--- config.mk ---
export PLATFORM = asap7
export DESIGN_NAME = adding_machine_controller
export DESIGN_NICKNAME = d
export VERILOG_FILES = /design/src/rtl/adding_machine_controller.sv
export SDC_FILE = /design/constraint.sdc
export NUM_CORES = 1
export LEC_CHECK = 0
export ABC_AREA = 1
export BUFFER_PORTS_ARGS = -buffer_cell BUFx2_ASAP7_75t_R
export CORE_AREA = 1 1 7.8 8
export CORNER = WC
export DETAILED_ROUTE_END_ITERATION = 12
export DIE_AREA = 0 0 8.8 9
export GPL_TIMING_DRIVEN = 0
export PLACE_DENSITY_LB_ADDON = 0.3
export SLEW_MARGIN = 40
export SYNTH_ARGS = -nofsm -noshare
export SYNTH_HDL_FRONTEND = slang
export SYNTH_SLANG_ARGS = --single-unit
--- constraint.sdc ---
# times in ps, capacitances in fF
create_clock -name clk -period 520 [get_ports clk]
set_clock_uncertainty 10 [all_clocks]
set_input_delay 26 -clock clk [delete_from_list [all_inputs] [get_ports clk]]
set_output_delay 26 -clock clk [all_outputs]
set_load 0.5 [all_outputs]
--- src/rtl/adding_machine_controller.sv ---
`default_nettype none
// ============================================================================
// Module      : adding_machine_controller
// Description : Control sequencer for a small accumulator machine with the
//               instruction set LDA / STA / ADD / JMP. The sequence for each
//               instruction is FETCH, DECODE, then one execute state. Memory
//               accesses stall on mem_rdy and fall into a sticky ERROR state
//               when TIMEOUT stall cycles pass without a handshake.
// Ports       : clk, reset       - clock, asynchronous active-high reset
//               op_code[1:0]     - IR opcode (00 LDA, 01 STA, 10 ADD, 11 JMP)
//               mem_rdy          - completion strobe for rd_mem / wr_mem
//               halt             - stop request, sampled between instructions
//               ir_on_adr .. select, rd_mem, wr_mem - datapath/memory controls
//               err              - sticky memory-timeout flag
//               busy             - high except in IDLE and ERROR
//               instr_cnt[7:0]   - retired-instruction count (wraps)
// Revision    : 1.0 - initial release
// ============================================================================
module adding_machine_controller #(
    parameter int TIMEOUT = 15
) (
    input  logic       clk,
    input  logic       reset,
    input  logic [1:0] op_code,
    input  logic       mem_rdy,
    input  logic       halt,
    output logic       ir_on_adr,
    output logic       pc_on_adr,
    output logic       ld_ir,
    output logic       ld_ac,
    output logic       ld_pc,
    output logic       inc_pc,
    output logic       clr_pc,
    output logic       pass_add,
    output logic       select,
    output logic       rd_mem,
    output logic       wr_mem,
    output logic       err,
    output logic       busy,
    output logic [7:0] instr_cnt
);

    localparam logic [3:0] C_ST_CLR    = 4'd0;
    localparam logic [3:0] C_ST_IDLE   = 4'd1;
    localparam logic [3:0] C_ST_FETCH  = 4'd2;
    localparam logic [3:0] C_ST_DECODE = 4'd3;
    localparam logic [3:0] C_ST_LDA    = 4'd4;
    localparam logic [3:0] C_ST_STA    = 4'd5;
    localparam logic [3:0] C_ST_ADD    = 4'd6;
    localparam logic [3:0] C_ST_JMP    = 4'd7;
    localparam logic [3:0] C_ST_ERROR  = 4'd8;

    // Last wait-counter value that may still stall; one more stall times out.
    localparam logic [7:0] C_WAIT_LAST = 8'(TIMEOUT - 1);

    logic [3:0] state_q, state_d;
    logic [7:0] wait_q, wait_d;
    logic [7:0] cnt_q, cnt_d;

    logic w_mem_state;
    logic w_stall;
    logic w_timeout;
    logic w_done;

    // ------------------------------------------------------------------
    // State register
    // ------------------------------------------------------------------
    always_ff @(posedge clk or posedge reset) begin
        if (reset) begin
            state_q <= C_ST_CLR;
            wait_q  <= 8'd0;
            cnt_q   <= 8'd0;
        end else begin
            state_q <= state_d;
            wait_q  <= wait_d;
            cnt_q   <= cnt_d;
        end
    end

    // ------------------------------------------------------------------
    // Next-state logic
    // ------------------------------------------------------------------
    always_comb begin
        w_mem_state = (state_q == C_ST_FETCH) || (state_q == C_ST_LDA) ||
                      (state_q == C_ST_STA);
        w_stall     = w_mem_state && !mem_rdy;
        w_timeout   = w_stall && (wait_q == C_WAIT_LAST);
        w_done      = (((state_q == C_ST_LDA) || (state_q == C_ST_STA)) && mem_rdy) ||
                      (state_q == C_ST_ADD) || (state_q == C_ST_JMP);

        // Any non-stall cycle clears the counter, so it is always zero on
        // entry to a memory-wait state (those are never entered from
        // themselves).
        wait_d = w_stall ? (wait_q + 8'd1) : 8'd0;
        cnt_d  = w_done  ? (cnt_q + 8'd1)  : cnt_q;

        state_d = state_q;
        case (state_q)
            C_ST_CLR,
            C_ST_IDLE:   state_d = halt ? C_ST_IDLE : C_ST_FETCH;
            C_ST_FETCH: begin
                if (mem_rdy)        state_d = C_ST_DECODE;
                else if (w_timeout) state_d = C_ST_ERROR;
            end
            C_ST_DECODE: begin
                case (op_code)
                    2'b00:   state_d = C_ST_LDA;
                    2'b01:   state_d = C_ST_STA;
                    2'b10:   state_d = C_ST_ADD;
                    default: state_d = C_ST_JMP;
                endcase
            end
            C_ST_LDA,
            C_ST_STA: begin
                // mem_rdy wins over a timeout in the same cycle.
                if (mem_rdy)        state_d = halt ? C_ST_IDLE : C_ST_FETCH;
                else if (w_timeout) state_d = C_ST_ERROR;
            end
            C_ST_ADD,
            C_ST_JMP:    state_d = halt ? C_ST_IDLE : C_ST_FETCH;
            C_ST_ERROR:  state_d = C_ST_ERROR;
            default:     state_d = C_ST_ERROR;
        endcase
    end

    // ------------------------------------------------------------------
    // Output decode
    // ------------------------------------------------------------------
    always_comb begin
        ir_on_adr = 1'b0;
        pc_on_adr = 1'b0;
        ld_ir     = 1'b0;
        ld_ac     = 1'b0;
        ld_pc     = 1'b0;
        inc_pc    = 1'b0;
        clr_pc    = 1'b0;
        pass_add  = 1'b0;
        select    = 1'b0;
        rd_mem    = 1'b0;
        wr_mem    = 1'b0;
        err       = 1'b0;
        busy      = 1'b1;
        case (state_q)
            C_ST_CLR:    clr_pc = 1'b1;
            C_ST_IDLE:   busy   = 1'b0;
            C_ST_FETCH: begin
                pc_on_adr = 1'b1;
                rd_mem    = 1'b1;
                ld_ir     = mem_rdy;
            end
            C_ST_DECODE: inc_pc = 1'b1;
            C_ST_LDA: begin
                ir_on_adr = 1'b1;
                rd_mem    = 1'b1;
                ld_ac     = mem_rdy;
            end
            C_ST_STA: begin
                ir_on_adr = 1'b1;
                wr_mem    = 1'b1;
            end
            C_ST_ADD: begin
                pass_add = 1'b1;
                select   = 1'b1;
                ld_ac    = 1'b1;
            end
            C_ST_JMP:    ld_pc  = 1'b1;
            default: begin
                err  = 1'b1;
                busy = 1'b0;
            end
        endcase
    end

    assign instr_cnt = cnt_q;

endmodule
`default_nettype wire

== Word level (Yosys, flattened, before mapping) ==
Cells that the tools add are included.
Operators by class
  add/subtract/negate cells: 2
  equal/unequal tests: 10
  mux-type cells: 19
  reductions and logical operators: 16
Operator list (count)
  adder 8 x 1 -> 8 bit (second input constant): 2
  == test 4 x 3 -> 1 bit (second input constant): 4
  one-hot mux 4 bit (4 select lines): 1
  two-way mux 4 bit: 3
  two-way mux 1 bit: 11
  == test 4 x 2 -> 1 bit (second input constant): 2
  == test 8 x 4 -> 1 bit (second input constant): 1
  two-way mux 8 bit: 1
  OR reduction 8 bit: 1
  OR reduction 7 bit: 1
  one-hot mux 2 bit (3 select lines): 1
  logical OR 1 bit: 5
  == test 4 x 1 -> 1 bit (second input constant): 1
  logical NOT 4 bit: 1
  OR reduction 2 bit: 2
  OR reduction 4 bit: 1
  logical AND 1 bit: 3
  == test 2 x 1 -> 1 bit (second input constant): 1
  == test 2 bit (second input constant): 1
  logical NOT 2 bit: 1
  two-way mux 2 bit: 1
  one-hot mux 1 bit (2 select lines): 1
  logical NOT 1 bit: 1
Word-level totals
  bits in registers: 20
  input port bits: 6
  output and inout port bits: 21
  word-level logic and storage cells: 50

== Logic depth before layout (Yosys ltp) ==
Gate-level depths: netlist of the first run.
  depth after elaboration: 8
  depth in mapped cells: 8
  mapped depth without buffers: 8

== Worst setup path before layout of the first run ==
Ideal clock, no wire load.
  path kind: register to register
  from: register state_q[3]
  to: register cnt_q[7], in the netlist instr_cnt[7]
  setup time: 36.2 ps
  data arrival time: 341.0 ps
  data required time: 473.8 ps
  path slack: 132.8 ps
  cell stages (with the launch flop): 8
  path buffers: 0
  clock period less this slack: 387.2 ps
  cells stage by stage: DFFASRHQNx1 -> NAND2x2 -> NOR2x2 -> NAND3x2 -> NOR2x1 -> NAND2x1 -> OAI21x1 -> NAND2x1
Between the ends
  longest elaborated chain between the ends: 5
  elaborated cells on any way between the ends: 8
  those cells by class: eq/ne (4); reduce/logical (4)
RTL lines
  start, declared: RTL line 56  | logic [3:0] state_q, state_d;
  start signal, assigned: RTL line 74  | state_q <= state_d;
  == test 4 x 3 -> 1 bit: RTL line 88  | w_done = (((state_q == C_ST_LDA) || (state_q == C_ST_STA)) && mem_rdy) ||
  logical OR 1 bit: RTL line 88
  logical AND 1 bit: RTL line 88
  logical OR 1 bit: RTL line 88
  logical OR 1 bit (*): RTL line 89  | (state_q == C_ST_ADD) || (state_q == C_ST_JMP);
  end signal, assigned: RTL line 76  | cnt_q <= cnt_d;
  end, declared: RTL line 58  | logic [7:0] cnt_q, cnt_d;
Mark *: on every way between the ends. The rest lies on a longest branch, timed or not.
A chain may end at the register's enable or synchronous reset.

== Worst setup path after layout of the first run ==
  from: register state_q[3]
  to: output select
Between the ends
  longest elaborated chain between the ends: 2
RTL lines
  == test 4 x 3 -> 1 bit: RTL line 143  | case (state_q)
  two-way mux 1 bit: RTL line 143
  end, declared: RTL line 35  | output logic select,
No other way between the ends.

==> flow_metrics.py, run 1 <==
metrics = {
    "setup_path": {
        "crit_arrival_ps": 422,
        "crit_type": "reg -> out",
        "cp_common_cell": "BUFx2",
        "crit_path_max_incr_delay_ps": 139,
        "required_ps": 484,
        "cp-end-kind": "primary output",
        "crit_path_top_delay_cell": "DFFASRHQNx1",
        "worstPathMaxFanout": 5,
        "worstPathCellList": "NAND2x2 > INVx1 > NAND2x1 > NOR2x1 > BUFx2 > BUFx2",
        "cp-start-kind": "flop",
    },
    "routing": {
        "drtIter0Drc": 22,
        "wl_per_cell_um": 1.19,
        "wirelength_um": 277,
        "drt-m2-wl_um": 109,
        "antenna_left": 0,
        "routed-via-count": 1158,
        "wl_m4_um": 19,
        "drtPass1Iterations": 2,
        "route.detailed.drc": 0,
        "wl_m3_um": 132,
        "via_per_inst": 4.99,
    },
    "final_layout": {
        "nets": 189,
        "syn_to_final_growth_pct": 28.8,
        "fin_area_um2": 22.5,
        "post-route-util_pct": 49.4,
        "drive_above_1_share_pct": 37.4,
        "n_antenna_cell": 0,
    },
    "sta": {
        "rsz0062_at_grt": "no",
        "setup_viol": 0,
        "relSlewSlack_pct": 57.7,
        "period_minus_slack_ps": 458,
        "fin_crit_sh_pct": 88.2,
        "tightest_slew_ps": 135,
        "whs_ps": 5.02,
        "hold_violations": 0,
        "slew_viol_final": 0,
        "max_freq_ghz": 2.18,
        "finalSetupTns_ps": 0,
    },
    "cts": {
        "ctsResizeCount": 0,
        "cts_tree": "done",
        "htree_levels": 1,
        "clk_pin_slew_worst_paths_ps": 53,
        "clkSinkCount": 20,
        "cts_buffer_depth": 2,
        "clock-root-buffer": "BUFx2",
        "clk_latency_ps": 69,
        "cts_made_buffers": 3,
    },
    "die": {
        "die-area_um2": 79.2,
        "io_pins": 27,
        "num_rows": 25,
        "start_util_pct": 38.4,
        "core_um2": 45.6,
        "die_h_um": 9,
        "dieWidth_um": 8.80,
    },
    "synth": {
        "synth_area_um2": 17.5,
        "avgSynthCellArea_um2": 0.138,
        "ys_seq_area_share_pct": 43.4,
        "ys_warn_count": 1,
        "synthDistinctLibCells": 25,
        "ys_ff_latch": 20,
        "netlist_instances": 127,
        "ys_top_cells_by_area": "DFFASRHQNx1, INVx1, XOR2x2",
        "synth_top_area_share_pct": 43.4,
        "synth_top_area_cell": "DFFASRHQNx1",
    },
    "power": {
        "seq_power_share_pct": 47.4,
        "power_uw": 46.2,
        "irDropWorstVdd_mv": 0.843,
        "cellPowerDensity_nw_per_um2": 2050,
        "comb_power_share_pct": 8.4,
        "power.internal_uw": 32.7,
        "p_sw_share_pct": 28.8,
        "p_leak_uw": 0.260,
        "p_switching_uw": 13.3,
        "clkPwrFrac_pct": 44.2,
    },
    "place": {
        "place_congestion": 0.493,
        "place_area_um2": 21.7,
        "port_buffers": 26,
        "detailed_place_hpwl_um": 224,
    },
    "run": {
        "max-cap-violations": 0,
    },
    "grt": {
        "grt_max_degree": 21,
        "grt_usage_pct": 4.65,
        "grt_first_pass_wirelength_um": 471,
        "overflow": 0,
        "grt_pass1_vias": 1122,
    },
    "min_path": {
        "hp-class": "in -> reg",
    },
    "status": {
        "status": "complete, no violations",
    },
}
cell usage in the layout (no fill, tap or decap), drive strengths merged:
cell type  instances
NOR3               2
TIEHI             20
AOI21              4
XOR2               7
DFFASRHQN         20
INV               28
AND2               8
OR3                2
AO21               5
AND3               7
AND4               2
AOI211             1
OAI21              6
NAND2             10
BUF               39
NOR2              14
NAND3              3
OA21               4
power by group through the flow:
stage	clock, uW	sequential [uW]	combinational (uW)
final	20.4	21.9	3.88
after global placement	0	22.7	3.30
after CTS	20.9	21.9	3.77
after global routing	22.2	21.9	4.14
after floorplan	0	22.7	2.35
after detailed placement	0	22.7	3.37
flip-flops by register name, indices dropped and copies added (netlist names):
signal,count
instr_cnt,8
state_q,4
wait_q,8
critical path, delay by kind of cell, from the launching register on:
kind,cells,cell delay (ps)
DFF,1,139
buffers and inverters,3,92
and+or+nand+nor,3,121
synth_stat cells, drive strengths merged:
cell / count
AOI21: 4
AND4: 2
AO21: 5
OR3: 2
NAND2: 10
BUF: 3
XOR2: 7
AND2: 8
NOR3: 2
AOI211: 1
NAND3: 3
TIEHI: 1
OA21: 4
NOR2: 14
INV: 28
AND3: 7
OAI21: 6
DFFASRHQN: 20
path summary, 6_finish.rpt:
kind / from / to / slack [ps] / cells after the start
worst min register to register: wait_q[4]$_DFF_PP0_ / wait_q[4]$_DFF_PP0_ / 79 / 1
min in group asynchronous: reset / instr_cnt[3]$_DFFE_PP0P_ / 21 / 4
worst max register to register: state_q[3]$_DFF_PP0_ / instr_cnt[7]$_DFFE_PP0P_ / 100 / 7
max in group asynchronous: reset / state_q[0]$_DFF_PP0_ / 439 / 4
worst max-delay path: state_q[3]$_DFF_PP0_ / select / 62 / 6
worst min-delay path: mem_rdy / state_q[3]$_DFF_PP0_ / 5 / 4
per-stage QoR:
step | setup slack, ps | instances
detailed placement | 106 | 222
floorplan | 133 | 146
finish | 61.6 | 232
CTS | 57.5 | 231
global placement | 113 | 222
global route | 34.4 | 232
logic make-up after synthesis:
family          count (synthesis)  share of synthesized area [%]
compound gates                 20                           12.5
xor+xnor                        7                           6.42
buf+inv                        31                           8.84
flops                          20                           43.4
other cells                     1                          0.250
simple gates                   48                           28.6
timing repair:
action,in CTS,in global routing
endpoints found under the hold margin,22,1
hold buffers,5,1
setup buffers,0,0
layer usage:
| layer | track usage [%] | share of wire (%) |
|---|---|---|
| M2 | 10.1 | 39 |
| M3 | 9.12 | 48 |
| M4 | 1.82 | 6.9 |
| M5 | 1.69 | 5.4 |
| M6 | 0 | 0 |
| M7 | 0 | 0 |
area by class of cell:
type                       instances  area [um^2]
buffer                             3        0.292
clock buffer                       4        0.394
tie                               20        0.875
inverter                          28         1.27
sequential                        20         7.58
fill                             252         23.1
tap                               50         1.46
timing repair buffer              32         2.33
multi-input combinational         75         8.31
(Power assumes the default switching activity.)
==> run 2, diff against run 1 <==
CTS_BUF_LIST = BUFx8_ASAP7_75t_R   (was unset)
==> run 2 against run 1 <==
Net effect: sequential power barely moved; core utilization is 0.19 points higher; die area did not move; routed wire length fell by 1.1%; critical path depth is the same; global-route usage barely moved; non-clock buffer count fell by 3; register-to-register slack better by 8 ps; critical path type unchanged.
==> flow_metrics.py, run 2 (synthesis results as in run 1) <==
metrics = {
    "routing": {
        "routed-via-count": 1143,
        "drt-m2-wl_um": 110,
        "wl_per_cell_um": 1.20,
        "route.detailed.drc": 0,
        "top_layer": "M5",
        "drtPass1Iterations": 2,
        "wirelength_um": 274,
        "wl_m4_um": 19,
        "wl_m3_um": 128,
        "antenna_left": 0,
        "drtIter0Drc": 17,
        "via_per_inst": 4.99,
    },
    "cts": {
        "clkSinkCount": 20,
        "clock-root-buffer": "BUFx8",
        "cts_tree": "done",
        "cts_made_buffers": 3,
        "cts_buffer_depth": 2,
        "htree_levels": 1,
        "clk_latency_ps": 63,
        "clk_pin_slew_worst_paths_ps": 22,
    },
    "setup_path": {
        "crit_path_max_incr_delay_ps": 129,
        "reg2reg_from": "state_q[3]$_DFF_PP0_",
        "cp-start-kind": "flop",
        "cp-end-kind": "primary output",
        "worstPathCellList": "NAND2x2 > INVx1 > NAND2x1 > NOR2x1 > BUFx2 > BUFx2",
        "required_ps": 484,
        "crit_path_top_delay_cell": "DFFASRHQNx1",
        "worstPathMaxFanout": 5,
        "crit_arrival_ps": 407,
        "crit_type": "reg -> out",
        "crit_path_start": "state_q[3]$_DFF_PP0_",
        "cp_common_cell": "BUFx2",
    },
    "power": {
        "power_uw": 57.4,
        "cellPowerDensity_nw_per_um2": 2540,
        "irDropWorstVdd_mv": 1.09,
        "p_leak_uw": 0.263,
    },
    "final_layout": {
        "final_common_cell": "BUFx2",
        "multi_input_area_um2": 8.31,
        "nets": 186,
        "fin_cells": 229,
        "drive_above_1_share_pct": 36.3,
        "nFillCells": 252,
        "syn_to_final_growth_pct": 29.3,
        "post-route-util_pct": 49.6,
        "n_antenna_cell": 0,
        "mostFrequentLayoutCells": "BUFx2, INVx1, DFFASRHQNx1, TIEHIx1, NOR2x1",
        "seq_area_um2": 7.58,
    },
    "sta": {
        "relSlewSlack_pct": 57.7,
        "setup_viol": 0,
        "hold_violations": 0,
        "rsz0062_at_grt": "no",
        "period_minus_slack_ps": 443,
        "max_freq_ghz": 2.26,
        "slew_viol_final": 0,
        "finalSetupTns_ps": 0,
        "fin_crit_sh_pct": 85.1,
        "tightest_slew_ps": 135,
    },
    "min_path": {
        "min_from": "op_code[1]",
        "hp-class": "in -> reg",
    },
    "die": {
        "core_um2": 45.6,
        "die-area_um2": 79.2,
        "start_util_pct": 38.4,
        "die_h_um": 9,
        "num_rows": 25,
        "io_pins": 27,
        "dieWidth_um": 8.80,
    },
    "status": {
        "status": "complete, no violations",
    },
    "place": {
        "port_buffers": 26,
        "place_congestion": 0.493,
        "dp_cells": 222,
        "detailed_place_hpwl_um": 224,
    },
    "grt": {
        "grt_pass1_vias": 1112,
        "overflow": 0,
        "grt_first_pass_wirelength_um": 468,
        "grt_max_degree": 21,
        "grt_usage_pct": 4.64,
    },
    "run": {
        "max-cap-violations": 0,
    },
}
run 2: changes by cell type in the layout (fill, tap and decap cells not counted):
cell,before,now
BUFx2,37,31
BUFx8,1,4
run 2: cell type report:
cell class	count	share of cell area (%)
Multi-Input combinational cell	75	36.8
Sequential cell	20	33.5
Timing Repair Buffer	29	9.35
Inverter	28	5.61
Tie cell	20	3.87
Clock buffer	4	3.10
Tap cell	50	6.45
Buffer	3	1.29
run 2: final timing paths:
path,end,slack (ps),cells after the start
worst max-delay path,select,77,6
min in group asynchronous,instr_cnt[3]$_DFFE_PP0P_,11,3
worst min register to register,wait_q[4]$_DFF_PP0_,80,1
worst max register to register,instr_cnt[7]$_DFFE_PP0P_,108,7
max in group asynchronous,state_q[0]$_DFF_PP0_,457,3
worst min-delay path,state_q[1]$_DFF_PP0_,7,4
run 2: report_power, final:
group | switching (uW) | total (uW) | leakage [uW] | internal (uW)
Combinational | 2.42 | 3.68 | 0.209 | 1.05
Clock | 11.2 | 31.6 | 0.0132 | 20.4
Sequential | 0.102 | 22.2 | 0.0417 | 22.0
run 2: metal layers:
metal / global-route usage [%] / vias up
M7: 0 / -
M3: 8.96 / 44
M2: 10.1 / 606
M4: 1.82 / 23
M1: - / 470
M5: 1.86 / 0
M6: 0 / 0
run 2: per-stage QoR:
stage                     hold slack [ps]  setup WS [ps]  instance area, um^2
final                                7.35           77.3                 22.6
after global routing                 7.01           55.9                 22.6
after CTS                            5.96           74.3                 22.6
after detailed placement             57.7            106                 21.7
after global placement               60.9            113                 21.7
after floorplan                      31.2            133                 18.3
run 2: what timing repair did:
action / CTS / global route
endpoints found under the hold margin: 22 / 0
setup buffers: 0 / 0
setup endpoints to repair: 0 / 0
hold buffers: 3 / 0
resized for setup: 0 / 0
run 2: critical path: cells and delay by family (launching register included):
| family | cells | cell delay [ps] |
|---|---|---|
| flops | 1 | 129 |
| simple gates | 3 | 121 |
| buf+inv | 3 | 92 |
==> run 3, diff against run 2 <==
==> constraint.sdc (replaced) <==
# times in ps, capacitances in fF
create_clock -name clk -period 520 [get_ports clk]
set_clock_uncertainty 10 [all_clocks]
set_input_delay 104 -clock clk [delete_from_list [all_inputs] [get_ports clk]]
set_output_delay 104 -clock clk [all_outputs]
set_load 0.5 [all_outputs]
==> run 3 against run 2 <==
Net effect: clock-buffer cell count is the same; non-clock buffer count fell by 2; total power shrank 0.50%; final area decreased by 0.58%; worst setup slack got worse by 48 ps; first-iteration DRC count grew 24%; sequential power hardly changed; routed wire length is 0.73% lower; global-route usage hardly changed; critical path type unchanged.
==> flow_metrics.py, run 3 (synthesis results as in run 1) <==
metrics = {
    "status": {
        "status": "complete, no violations",
    },
    "cts": {
        "cts_tree": "done",
        "clk_pin_slew_worst_paths_ps": 22,
        "cts_made_buffers": 3,
        "htree_levels": 1,
        "cts_buffer_depth": 2,
        "clock-root-buffer": "BUFx8",
        "clk_latency_ps": 63,
        "postCtsSetupRepairBufs": 1,
        "clkSinkCount": 20,
        "ctsResizeCount": 0,
        "holdBufCountCts": 0,
    },
    "sta": {
        "period_minus_slack_ps": 491,
        "max_freq_ghz": 2.04,
        "slew_viol_final": 0,
        "whs_ps": 62.2,
        "finalSetupTns_ps": 0,
        "hold_violations": 0,
        "rsz0062_at_grt": "no",
        "fin_crit_sh_pct": 94.4,
        "setup_viol": 0,
        "relSlewSlack_pct": 57.9,
        "tightest_slew_ps": 135,
    },
    "setup_path": {
        "crit_buf_inv": 4,
        "reg2reg_from": "state_q[3]$_DFF_PP0_",
        "crit_type": "reg -> out",
        "required_ps": 406,
        "r2r_end": "wait_q[3]$_DFF_PP0_",
        "cp-start-kind": "flop",
        "worst_r2r_path_depth": 7,
        "crit_path_top_delay_cell": "DFFASRHQNx1",
        "worstPathMaxFanout": 5,
        "r2r_slack_ps": 106,
        "crit_path_start": "state_q[2]$_DFF_PP0_",
        "critPathTopFamily": "buffers and inverters",
        "worstPathCellList": "INVx1 > NAND2x2 > INVx1 > NAND2x1 > NOR2x1 > BUFx2 > BUFx2",
        "crit_arrival_ps": 377,
        "crit_path_max_incr_delay_ps": 91,
        "cp-end-kind": "primary output",
    },
    "power": {
        "irDropWorstVdd_mv": 1.09,
        "cellPowerDensity_nw_per_um2": 2540,
        "p_leak_uw": 0.264,
    },
    "die": {
        "io_pins": 27,
        "dieWidth_um": 8.80,
        "core_um2": 45.6,
        "start_util_pct": 38.4,
        "num_rows": 25,
        "die_h_um": 9,
        "die-area_um2": 79.2,
    },
    "final_layout": {
        "final_common_cell": "BUFx2",
        "syn_to_final_growth_pct": 28.5,
        "n_antenna_cell": 0,
        "nFillCells": 253,
        "drive_above_1_share_pct": 35.6,
        "nets": 184,
        "mostFrequentLayoutCells": "BUFx2, INVx1, DFFASRHQNx1, TIEHIx1, NOR2x1",
    },
    "routing": {
        "wl_per_cell_um": 1.20,
        "drt-m2-wl_um": 109,
        "wirelength_um": 272,
        "wl_m3_um": 127,
        "wl_m4_um": 18,
        "drtIter0Drc": 21,
        "route.detailed.drc": 0,
        "routed-via-count": 1136,
        "antenna_left": 0,
        "drtPass1Iterations": 2,
        "via_per_inst": 5.00,
    },
    "grt": {
        "grt_first_pass_wirelength_um": 466,
        "grt_max_degree": 21,
        "grt_pass1_vias": 1096,
        "grt_usage_pct": 4.62,
        "overflow": 0,
    },
    "min_path": {
        "hp-class": "in -> async",
    },
    "place": {
        "detailed_place_hpwl_um": 224,
        "port_buffers": 26,
        "place_congestion": 0.493,
    },
    "run": {
        "max-cap-violations": 0,
    },
}
==> run 3: changes by cell type in the layout (fill, tap and decap cells not counted) <==
cell	before	now
BUFx2	31	28
BUFx3	0	1
==> run 3: area by class of cell <==
| type | count | area (um^2) | share of cell area (%) |
|---|---|---|---|
| timing repair buffer | 27 | 1.98 | 8.83 |
| multi-input combinational | 75 | 8.31 | 37.0 |
| buffer | 3 | 0.292 | 1.30 |
| inverter | 28 | 1.27 | 5.65 |
| sequential | 20 | 7.58 | 33.7 |
| clock buffer | 4 | 0.700 | 3.11 |
| tie | 20 | 0.875 | 3.89 |
| tap | 50 | 1.46 | 6.49 |
==> run 3: metal layers <==
layer | GRT usage, % | part of all wire, % | vias to the layer above
M1 | - | - | 466
M2 | 10.0 | 40 | 604
M3 | 8.92 | 47 | 43
M4 | 1.82 | 6.6 | 23
M5 | 1.86 | 5.9 | 0
M6 | 0 | 0 | 0
M7 | 0 | 0 | -
==> run 3: worst max path at each step <==
stage                   to  slack (ps)  cells after the start
floorplan           select         116                      5
global placement    select          72                      6
detailed placement  select          68                      6
CTS                 select          25                      7
global route        select           9                      7
finish              select          29                      7
==> run 3: power by group <==
part           leakage [uW]  internal (uW)  total, uW  switching, uW
clock network        0.0132           20.4       31.6           11.2
registers            0.0417           22.0       22.2          0.102
logic                 0.209          0.823       3.38           2.35
total                 0.264           43.2       57.1           13.6
==> run 3: through the flow <==
step / util [%] / instance area (um^2) / setup slack (ps) / cells / power [uW]
after global routing: 49.3 / 22.5 / 9.16 / 227 / 59.1
after CTS: 49.3 / 22.5 / 25.5 / 227 / 57.8
after detailed placement: 47.6 / 21.7 / 68.0 / 222 / 26.0
after floorplan: - / 18.3 / 116 / 146 / 25.0
after global placement: 47.6 / 21.7 / 71.7 / 222 / 26.0
final: 49.3 / 22.5 / 29.4 / 227 / 57.1
